==> config.mk <==
export PLATFORM = ihp-sg13g2
export DESIGN_NAME = debounce
export DESIGN_NICKNAME = d
export VERILOG_FILES = /design/src/rtl/debounce.sv
export SDC_FILE = /design/constraint.sdc
export NUM_CORES = 1
export LEC_CHECK = 0
export BUFFER_PORTS_ARGS = -buffer_cell sg13g2_buf_2
export CAP_MARGIN = 20
export CELL_PAD_IN_SITES_DETAIL_PLACEMENT = 0
export CELL_PAD_IN_SITES_GLOBAL_PLACEMENT = 1
export CORE_AREA = 24 24 87 90
export CTS_BUF_LIST = sg13g2_buf_4 sg13g2_buf_8 sg13g2_buf_16
export DETAILED_ROUTE_END_ITERATION = 10
export DIE_AREA = 0 0 111 114
export GPL_ROUTABILITY_DRIVEN = 0
export PLACE_DENSITY_LB_ADDON = 0.1
export SETUP_SLACK_MARGIN = 0.02
export SLEW_MARGIN = 20
export SYNTH_ARGS = -nofsm -noshare
export SYNTH_HDL_FRONTEND = slang
export SYNTH_SLANG_ARGS = --single-unit
export TNS_END_PERCENT = 20
==> constraint.sdc <==
create_clock -name clk -period 2.17 [get_ports clk]
set_input_delay 0.434 -clock clk [delete_from_list [all_inputs] [get_ports clk]]
set_output_delay 0.434 -clock clk [all_outputs]
set_load 0.005 [all_outputs]
==> src/rtl/debounce.sv <==
// Single-bit debouncer: a level change reaches clean_out only after COUNT_MAX consecutive mismatching samples.
// Define DEBOUNCE_SYNC_EN to insert a 2-FF synchronizer ahead of the qualification counter.
module debounce #(
   parameter int COUNT_MAX = 1000,
   parameter int CNT_W     = $clog2(COUNT_MAX + 1)
) (
   input  logic clk,
   input  logic reset,
   input  logic noisy_in,
   output logic clean_out,
   output logic rise_pulse,
   output logic fall_pulse,
   output logic busy
);

   localparam logic [CNT_W-1:0] LAST = CNT_W'(COUNT_MAX - 1);

   logic             s;
   logic [CNT_W-1:0] cnt;

`ifdef DEBOUNCE_SYNC_EN
   logic [1:0] sync_q;

   always_ff @(posedge clk) begin
      if (reset) sync_q <= 2'b00;
      else       sync_q <= {sync_q[0], noisy_in};
   end

   assign s = sync_q[1];
`else
   assign s = noisy_in;
`endif

   always_ff @(posedge clk) begin
      if (reset) begin
         cnt        <= '0;
         clean_out  <= 1'b0;
         rise_pulse <= 1'b0;
         fall_pulse <= 1'b0;
      end else begin
         rise_pulse <= 1'b0;
         fall_pulse <= 1'b0;
         if (s == clean_out) begin
            // Any sample back at the current level restarts qualification.
            cnt <= '0;
         end else if (cnt == LAST) begin
            cnt        <= '0;
            clean_out  <= s;
            rise_pulse <= s;
            fall_pulse <= ~s;
         end else begin
            cnt <= cnt + CNT_W'(1);
         end
      end
   end

   assign busy = (cnt != '0);

endmodule

==> impl_metrics.json, run 1 <==
{
  "status": "complete, no violations",
  "portBuffers": 6,
  "p_leak_nw": 151,
  "tap_cells": 0,
  "fin_crit_sh_pct": 57.0,
  "finalCriticalPeriod_ns": 1.24,
  "dr.pass1.iters": 2,
  "num_vias": 503,
  "r2r-end": "rise_pulse",
  "cts_sinks": 13,
  "avgViaCountPerCell": 5.19,
  "slowest_stage": "dfrbpq_1",
  "whs_endpoint": "cnt[8]",
  "maxCapViolCount": 0,
  "root_buffer": "buf_4",
  "first_iter_violations": 18,
  "die_h_um": 114,
  "p_per_area_mw_per_mm2": 311,
  "antenna_left": 0,
  "fmax_ghz": 0.808,
  "r2r-start": "cnt[0]",
  "antenna_found_initial": 0,
  "total_power_w": 0.000442,
  "initial_core_util_pct": 32.2,
  "cts_buffer_depth": 2,
  "die_w_um": 111,
  "final-setup-viol-count": 0,
  "wl_metal3_um": 747,
  "grt_max_degree": 9,
  "clock_latency_ns": 0.17,
  "grt_pass1_vias": 499,
  "nets": 101,
  "finalSetupTns_ns": 0,
  "min_path_cells": 2,
  "slowest_delay_ns": 0.24,
  "final_cell_mix": "dfrbpq_1, tiehi, nor2_1, a21oi_1, buf_2",
  "path_cells": "nor4_1 -> nand3_1 -> buf_2",
  "wl_metal4_um": 5,
  "slew_violations": 0,
  "hold_violations": 0,
  "grt-ovfl-total": 0,
  "relSlewSlack_pct": 89.3,
  "reg2reg_slack_ns": 1.10,
  "avgSynthCellArea_sq_um": 16.6,
  "path_clk_slew_ns": 0.05,
  "synthCells": 74,
  "syn_to_final_growth_pct": 16.1,
  "ys_types": 21,
  "worstPathRequired_ns": 1.74,
  "multi_input_area_sq_um": 557,
  "place_hpwl_mm": 1.40,
  "ctsResizeCount": 0,
  "numCtsBuffers": 3,
  "coreArea_sq_mm": 0.00380,
  "hold_buffers": 0,
  "cts_setup_buffers": 0,
  "wl_metal2_mm": 1.04,
  "finalWirelength_mm": 1.79,
  "worstRegToRegCells": 4,
  "n_antenna_cell": 0,
  "vdd_drop_max_mv": 0.936,
  "yosysWarnings": 1,
  "dieArea_sq_mm": 0.0127,
  "top_layer_used": "Metal4",
  "grt_usage_pct": 2.19,
  "min-delay-path-class": "reg2reg",
  "rsz0062_at_grt": "no",
  "drv_fanout": 0,
  "worstPathMaxFanout": 7,
  "routedWlPerCell_um": 18.5,
  "num_rows": 16,
  "synth_seq_cells": 13,
  "worst-path-buf-inv": 1,
  "tritoncts": "built",
  "seq_area_sq_um": 637,
  "synth-seq-area-share_pct": 52.0,
  "worst_hold_startpoint": "cnt[8]",
  "synth_area_sq_mm": 0.00122,
  "crit_path_end_kind": "output pin",
  "drc": 0,
  "cpLargestDelayFamily": "simple AND/OR/NAND/NOR gates",
  "skew_ns": 0.000682,
  "tightest_slew_ns": 0.267,
  "drive_above_1_share_pct": 12.4,
  "nFillCells": 251,
  "num_io_pins": 7,
  "arrival_ns": 0.80,
  "path_class": "reg2out",
  "grt_pass1_wl_mm": 2.94,
  "h-tree-depth": 1,
  "critPathLaunchType": "flop"
}
## kinds of logic after synthesis
kind of cell	Yosys count	synth area share, %
and+or+nand+nor	39	30.1
DFF	13	52.0
other	1	0.593
buffers and inverters	4	1.93
AOI/OAI and AO/OA	11	8.29
xor gates and xnor gates	6	7.11
## sequential cells by signal (all words and copies together) (netlist names)
register and count:
clean_out 1, cnt 10, fall_pulse 1, rise_pulse 1
## where the power goes
group	internal [W]	total (W)	switching, W
logic	0.00000462	0.0000121	0.00000743
registers	0.000325	0.000327	0.00000181
clock network	0.0000524	0.000104	0.0000511
total	0.000382	0.000442	0.0000603
## per-layer routing
| layer | track usage, % | vias up |
|---|---|---|
| Metal1 | - | 296 |
| Metal2 | 5.90 | 205 |
| Metal3 | 3.24 | 2 |
| Metal4 | 0 | 0 |
| Metal5 | 0 | - |
## cells in the mapped netlist, drive strengths merged
cell type / count / share of area (%)
dfrbpq: 13 / 52
nand2b: 3 / 2.2
nand4: 2 / 1.8
nand2: 5 / 3.0
nor2: 10 / 5.9
nor4: 5 / 6.2
inv: 3 / 1.3
nand3: 3 / 2.2
a22oi: 1 / 0.89
nor2b: 2 / 1.5
a21oi: 8 / 5.9
tiehi: 1 / 0.59
and2: 1 / 0.74
xor2: 3 / 3.6
o21ai: 2 / 1.5
nor3: 4 / 3.6
xnor2: 3 / 3.6
buf: 1 / 0.59
or2: 4 / 3.0
## layout make-up
cell class                      instances  area share [%]
Inverter                                3            1.15
Timing Repair Buffer                    8            4.85
Clock inverter                          1           0.383
Clock buffer                            3            3.06
Tie cell                               13            6.63
Sequential cell                        13            44.8
Multi-Input combinational cell         56            39.2
## worst max-delay path by stage
| stage | startpoint | endpoint | slack (ns) | cells past startpoint |
|---|---|---|---|---|
| 6_report | cnt[0] | busy | 0.93 | 3 |
| 3_3_place_gp | noisy_in | cnt[8] | 1.03 | 5 |
| 3_5_place_dp | noisy_in | cnt[8] | 1.01 | 5 |
| 2_1_floorplan | noisy_in | cnt[6] | 1.16 | 5 |
| 4_1_cts | cnt[0] | busy | 0.89 | 3 |
| 5_1_grt | cnt[0] | busy | 0.83 | 3 |
## stage by stage
stage               std cells  util (%)  worst slack, ns  hold slack (ns)  instance area, sq um
floorplan                  86         -             1.16            0.275                  1310
global placement           93      36.1             1.03            0.305                  1370
detailed placement         93      36.1             1.01            0.303                  1370
CTS                        97      37.4            0.893            0.317                  1420
global route               97      37.4            0.827            0.334                  1420
finish                     97      37.4            0.932            0.311                  1420
## worst min-delay path, delay by kind of cell (launching register included)
family             cells  cell delay [ns]
and+or+nand+nor        1             0.03
DFF                    1             0.20
AOI/OAI and AO/OA      1             0.05
Power figures use the tool's default switching activity.
==> run 2, diff against run 1 <==
--- a/config.mk
+++ b/config.mk
@@ -5,6 +5,7 @@
 export SDC_FILE = /design/constraint.sdc
 export NUM_CORES = 1
 export LEC_CHECK = 0
+export ABC_AREA = 1
 export BUFFER_PORTS_ARGS = -buffer_cell sg13g2_buf_2
 export CAP_MARGIN = 20
 export CELL_PAD_IN_SITES_DETAIL_PLACEMENT = 0
==> constraint.sdc (replaced) <==
create_clock -name clk -period 1 [get_ports clk]
set_input_delay 0.2 -clock clk [delete_from_list [all_inputs] [get_ports clk]]
set_output_delay 0.2 -clock clk [all_outputs]
set_load 0.005 [all_outputs]
==> run 2 against run 1 <==
  * Routed wire length is 6.8% lower
  * Clock power increased by 110%
  * Area after synthesis fell by 7.9%
  * Clock skew barely moved
  * Flip-flop and latch count is the same
  * Sequential power grew 120%
  * Synthesized cell count fell by 8.1%
  * Utilization is 1.2 points higher
  * Non-clock buffer count is 8 higher
  * Final cell count is 3.1% higher
  * Critical path depth increased by 1
  * Critical path type unchanged
  * Largest cell class unchanged
==> impl_metrics.json, run 2 <==
{
  "synth_compound_area_share_pct": 3.37,
  "synth_area_sq_mm": 0.00113,
  "root_buffer": "buf_4",
  "routedWlPerCell_um": 16.7,
  "clock_latency_ns": 0.17,
  "cts_buffer_depth": 2,
  "relSlewSlack_pct": 94.7,
  "p_per_area_mw_per_mm2": 652,
  "finalSetupTns_ns": 0,
  "fin_crit_sh_pct": 96.1,
  "dieArea_sq_mm": 0.0127,
  "grt_pass1_wl_mm": 2.56,
  "arrival_ns": 0.76,
  "synthSimpleGateAreaFrac_pct": 32.8,
  "antenna_found_initial": 0,
  "grt_usage_pct": 1.96,
  "portBuffers": 6,
  "ys_top_cells_by_count": "dfrbpq_1, nor2_1, inv_1, nand2_1, nor3_1",
  "worstPathMaxFanout": 3,
  "num_io_pins": 7,
  "total_power_w": 0.000958,
  "yosysWarnings": 1,
  "path_clk_slew_ns": 0.05,
  "slew_violations": 0,
  "first_iter_violations": 15,
  "coreArea_sq_mm": 0.00380,
  "die_h_um": 114,
  "tap_cells": 0,
  "min-delay-path-class": "in2reg",
  "synth_flop_cell": "dfrbpq_1",
  "num_vias": 448,
  "rsz0062_at_grt": "yes",
  "numCtsBuffers": 3,
  "synth_seq_cells": 13,
  "grt-ovfl-total": 0,
  "grt_pass1_vias": 439,
  "avgViaCountPerCell": 4.48,
  "avgSynthCellArea_sq_um": 16.6,
  "seqPwrFrac_pct": 73.9,
  "yosysTopAreaCell": "dfrbpq_1",
  "drc": 0,
  "finalCriticalPeriod_ns": 0.961,
  "critPathLaunchType": "flop",
  "worstPathRequired_ns": 0.80,
  "hold_violations": 0,
  "reg2reg_slack_ns": 0.07,
  "layout_commonest_cell": "tiehi",
  "maxCapViolCount": 0,
  "n_antenna_cell": 0,
  "max_flop_register": "cnt",
  "drv_fanout": 0,
  "skew_ns": 0.000791,
  "largest_reg_flops": 10,
  "p_int_w": 0.000831,
  "synth_comb_area_leader": "simple AND/OR/NAND/NOR gates",
  "placedInstanceArea_sq_mm": 0.00133,
  "drive_above_1_share_pct": 36.0,
  "die_w_um": 111,
  "dr.pass1.iters": 2,
  "h-tree-depth": 1,
  "tritoncts": "built",
  "switching_share_pct": 13.2,
  "p_leak_nw": 147,
  "initial_core_util_pct": 29.7,
  "nFillCells": 262,
  "num_rows": 16,
  "ys_types": 22,
  "final_cell_mix": "tiehi, dfrbpq_1, buf_2, inv_1",
  "power.share.clock_pct": 23.0,
  "nets": 104,
  "syn_to_final_growth_pct": 30.2,
  "synth.top_cells.by_area": "dfrbpq_1, nor2_1, nor3_1, inv_1, nand2_1",
  "cts_sinks": 13,
  "antenna_left": 0,
  "synthCells": 68,
  "synth-seq-area-share_pct": 56.4,
  "power_switching_w": 0.000127,
  "finalWirelength_mm": 1.67,
  "status": "complete, no violations",
  "combPwrFrac_pct": 3.2,
  "place_hpwl_mm": 1.28,
  "synth-xor-area-share_pct": 1.29,
  "tightest_slew_ns": 0.132,
  "vdd_drop_max_mv": 2.91,
  "synth.most_common_cell": "dfrbpq_1",
  "path_class": "reg2out",
  "fmax_ghz": 1.04,
  "muxShareOfSynthArea_pct": 0,
  "grt_max_degree": 8,
  "yosysTopAreaCellShare_pct": 56.4,
  "fin_area_sq_mm": 0.00147,
  "final-setup-viol-count": 0,
  "crit_path_end_kind": "output pin",
  "hold_buffers": 0
}
run 2: changes by cell type after synthesis, sizes merged, moves of 3 or more:
cell,change
a21oi,-7
inv,+7
nand2,+3
nor2b,+4
nor3,+3
nor4,-3
or2,-4
xor2,-3
run 2: logic make-up after synthesis:
| group | count (synthesis) |
|---|---|
| AOI/OAI and AO/OA | 4 |
| and+or+nand+nor | 39 |
| other | 1 |
| buffers and inverters | 10 |
| xor gates and xnor gates | 1 |
| DFF | 13 |
run 2: worst paths after layout:
check | startpoint | depth (start not counted) | end
max | cnt[3] | 4 | busy
min | noisy_in | 3 | rise_pulse
max reg2reg | cnt[0] | 9 | clean_out
min reg2reg | clean_out | 2 | clean_out
run 2: per-stage QoR:
stage	hold WS, ns	cells	utilization, %	worst slack [ns]
floorplan	0.255	80	-	0.127
global placement	0.321	94	34.9	0.0568
detailed placement	0.324	94	34.9	0.0399
CTS	0.202	98	36.8	0.0252
global route	0.218	100	38.6	-0.0240
finish	0.214	100	38.6	0.0391
run 2: power groups by stage:
stage	logic, W	clock network, W	registers, W
3_3_place_gp	0.0000281	0	0.000716
2_1_floorplan	0.0000172	0	0.000716
4_1_cts	0.0000283	0.000233	0.000705
3_5_place_dp	0.0000281	0	0.000716
5_1_grt	0.0000347	0.000253	0.000706
6_report	0.0000304	0.000220	0.000708
run 2: per-layer routing:
layer | vias up | GRT usage, % | wire (um)
Metal4 | 0 | 0 | 0
Metal5 | - | 0 | 0
Metal2 | 168 | 4.90 | 993
Metal1 | 280 | - | -
Metal3 | 0 | 3.15 | 678
run 2: critical path, cell delays in order, from the launching register on:
cell      delay (ns)
dfrbpq_1        0.18
buf_2           0.09
nor4_2          0.14
nand3_1         0.09
buf_2           0.09
run 2: area by class of cell:
| class | count | area, sq um | area share (%) |
|---|---|---|---|
| Sequential cell | 13 | 642 | 43.7 |
| Multi-Input combinational cell | 44 | 488 | 33.2 |
| Timing Repair Buffer | 16 | 132 | 9.01 |
| Tie cell | 13 | 94.3 | 6.42 |
| Inverter | 10 | 63.5 | 4.32 |
| Clock buffer | 3 | 43.5 | 2.96 |
| Clock inverter | 1 | 5.44 | 0.370 |
run 2: timing repair:
item                                    4_1_cts  5_1_grt
pin swaps                                     1        5
setup buffers                                 0        2
gates resized for setup                       2       14
endpoints found under the setup margin        1       14
==> run 3, diff against run 2 <==
--- a/config.mk
+++ b/config.mk
@@ -5,7 +5,6 @@
 export SDC_FILE = /design/constraint.sdc
 export NUM_CORES = 1
 export LEC_CHECK = 0
-export ABC_AREA = 1
 export BUFFER_PORTS_ARGS = -buffer_cell sg13g2_buf_2
 export CAP_MARGIN = 20
 export CELL_PAD_IN_SITES_DETAIL_PLACEMENT = 0
==> run 3 against run 2 <==
  * The flow now finishes with violations (setup timing)
  * Worst setup slack got worse by 0.047 ns
  * Die area did not move
  * Flip-flop and latch count did not move
  * Non-clock buffer count rose by 6
  * First-iteration DRC count rose by 47%
  * Routed wire length rose by 20%
  * Total power rose by 2.0%
  * Final cell count rose by 11%
  * Critical path type unchanged
  * Largest cell class unchanged
  * Highest routed layer is now Metal4
==> impl_metrics.json, run 3 (synthesized netlist as in run 1, its figures left out) <==
{
  "num_io_pins": 7,
  "seq_area_sq_um": 642,
  "coreArea_sq_mm": 0.00380,
  "syn_to_final_growth_pct": 32.6,
  "crit_path_end_kind": "output pin",
  "routedWlPerCell_um": 18.1,
  "drv_fanout": 0,
  "use_metal4_pct": 0,
  "max_flop_register": "cnt",
  "layout_setup_ws_ns": -0.00816,
  "final_util_pct": 42.7,
  "skew_ns": 0.00351,
  "num_vias": 581,
  "tap_cells": 0,
  "path_clk_slew_ns": 0.05,
  "largest_reg_flops": 10,
  "finalWirelength_mm": 2.01,
  "num_rows": 16,
  "cts_buffer_depth": 2,
  "nFillCells": 248,
  "fmax_ghz": 0.992,
  "endpoint": "busy",
  "maxCapViolCount": 0,
  "busiest_layer": "Metal2",
  "portBuffers": 6,
  "die_h_um": 114,
  "hold_buffers": 0,
  "root_buffer": "buf_4",
  "placedInstanceArea_sq_mm": 0.00144,
  "path_class": "reg2out",
  "avgViaCountPerCell": 5.23,
  "grt_pass1_wl_mm": 3.46,
  "worstPathMaxFanout": 5,
  "drive_above_1_share_pct": 22.5,
  "p_per_area_mw_per_mm2": 602,
  "antenna_found_initial": 0,
  "min-delay-path-class": "in2reg",
  "final-setup-viol-count": 1,
  "grt_max_degree": 8,
  "slew_violations": 0,
  "drc": 0,
  "rsz0062_at_grt": "yes",
  "grt_pass1_vias": 593,
  "initial_core_util_pct": 32.2,
  "metal2_usage_pct": 6.63,
  "nets": 115,
  "multi_input_area_sq_um": 579,
  "vdd_drop_max_mv": 7.28,
  "n_antenna_cell": 0,
  "hold_slack_ns": 0.154,
  "dr.pass1.iters": 3,
  "reg2reg_slack_ns": 0.04,
  "place_hpwl_mm": 1.51,
  "clock_latency_ns": 0.18,
  "status": "finished with violations",
  "numCtsBuffers": 3,
  "grt_util_metal3_pct": 3.72,
  "tritoncts": "built",
  "arrival_ns": 0.81,
  "critPathLaunchType": "flop",
  "crit_start": "cnt[5]",
  "tightest_slew_ns": 0.169,
  "r2r-start": "cnt[1]",
  "final_cell_mix": "tiehi, nor2_1, dfrbpq_1, buf_2",
  "finalCriticalPeriod_ns": 1.01,
  "dieArea_sq_mm": 0.0127,
  "h-tree-depth": 1,
  "antenna_left": 0,
  "worstRegToRegCells": 6,
  "worstPathRequired_ns": 0.80,
  "layout_commonest_cell": "tiehi",
  "cts_sinks": 13,
  "total_power_w": 0.000977,
  "grt_usage_pct": 2.49,
  "fin_area_sq_mm": 0.00162,
  "relSlewSlack_pct": 93.2,
  "fin_crit_sh_pct": 101,
  "die_w_um": 111,
  "violations": "setup timing",
  "hold_violations": 0,
  "grt-ovfl-total": 0,
  "first_iter_violations": 22,
  "p_leak_nw": 142,
  "r2r-end": "rise_pulse"
}
-- run 3: how the worst min path moves through the flow --
stage               slack (ns)  cells past startpoint    from    endpoint
detailed placement        0.30                      2  cnt[8]      cnt[8]
global placement          0.30                      2  cnt[8]      cnt[8]
finish                    0.15                      2   reset   clean_out
CTS                       0.15                      2   reset   clean_out
floorplan                 0.25                      1   reset   clean_out
global route              0.15                      2   reset  rise_pulse
-- run 3: area by class of cell --
| class | instances | area share, % |
|---|---|---|
| clock buffers | 3 | 2.68 |
| clock inverters | 1 | 0.335 |
| inverters | 3 | 1.01 |
| multi-input cells | 56 | 35.6 |
| flip-flops and latches | 13 | 39.6 |
| tie cells | 13 | 5.81 |
| repair buffers | 22 | 15.0 |
-- run 3: through the flow --
| step | cells | setup slack [ns] | TNS [ns] |
|---|---|---|---|
| 2_1_floorplan | 86 | 0.0552 | 0 |
| 3_3_place_gp | 101 | 0.112 | 0 |
| 3_5_place_dp | 101 | 0.0979 | 0 |
| 4_1_cts | 109 | -0.00589 | -0.00589 |
| 5_1_grt | 111 | -0.0750 | -0.235 |
| 6_report | 111 | -0.00816 | -0.00816 |
-- run 3: repair_timing --
action,4_1_cts,5_1_grt
pin swaps,2,3
setup endpoints to repair,1,9
resized for setup,8,9
setup buffers,4,2
-- run 3: per-layer routing --
metal,share of wire [%],wire length [um],vias to the layer above
Metal3,41,822,8
Metal4,1.1,23,0
Metal5,0,0,-
Metal1,-,-,324
Metal2,58,1160,249
-- run 3: power breakdown --
part	internal [W]	switching, W
sequential	0.000706	0.00000188
combinational	0.0000204	0.0000218
clock	0.000114	0.000113
-- run 3: critical path, stage by stage (launching register included) --
cell,delay (ns)
dfrbpq_1,0.21
buf_8,0.09
nor4_2,0.14
nand3_1,0.11
buf_2,0.10
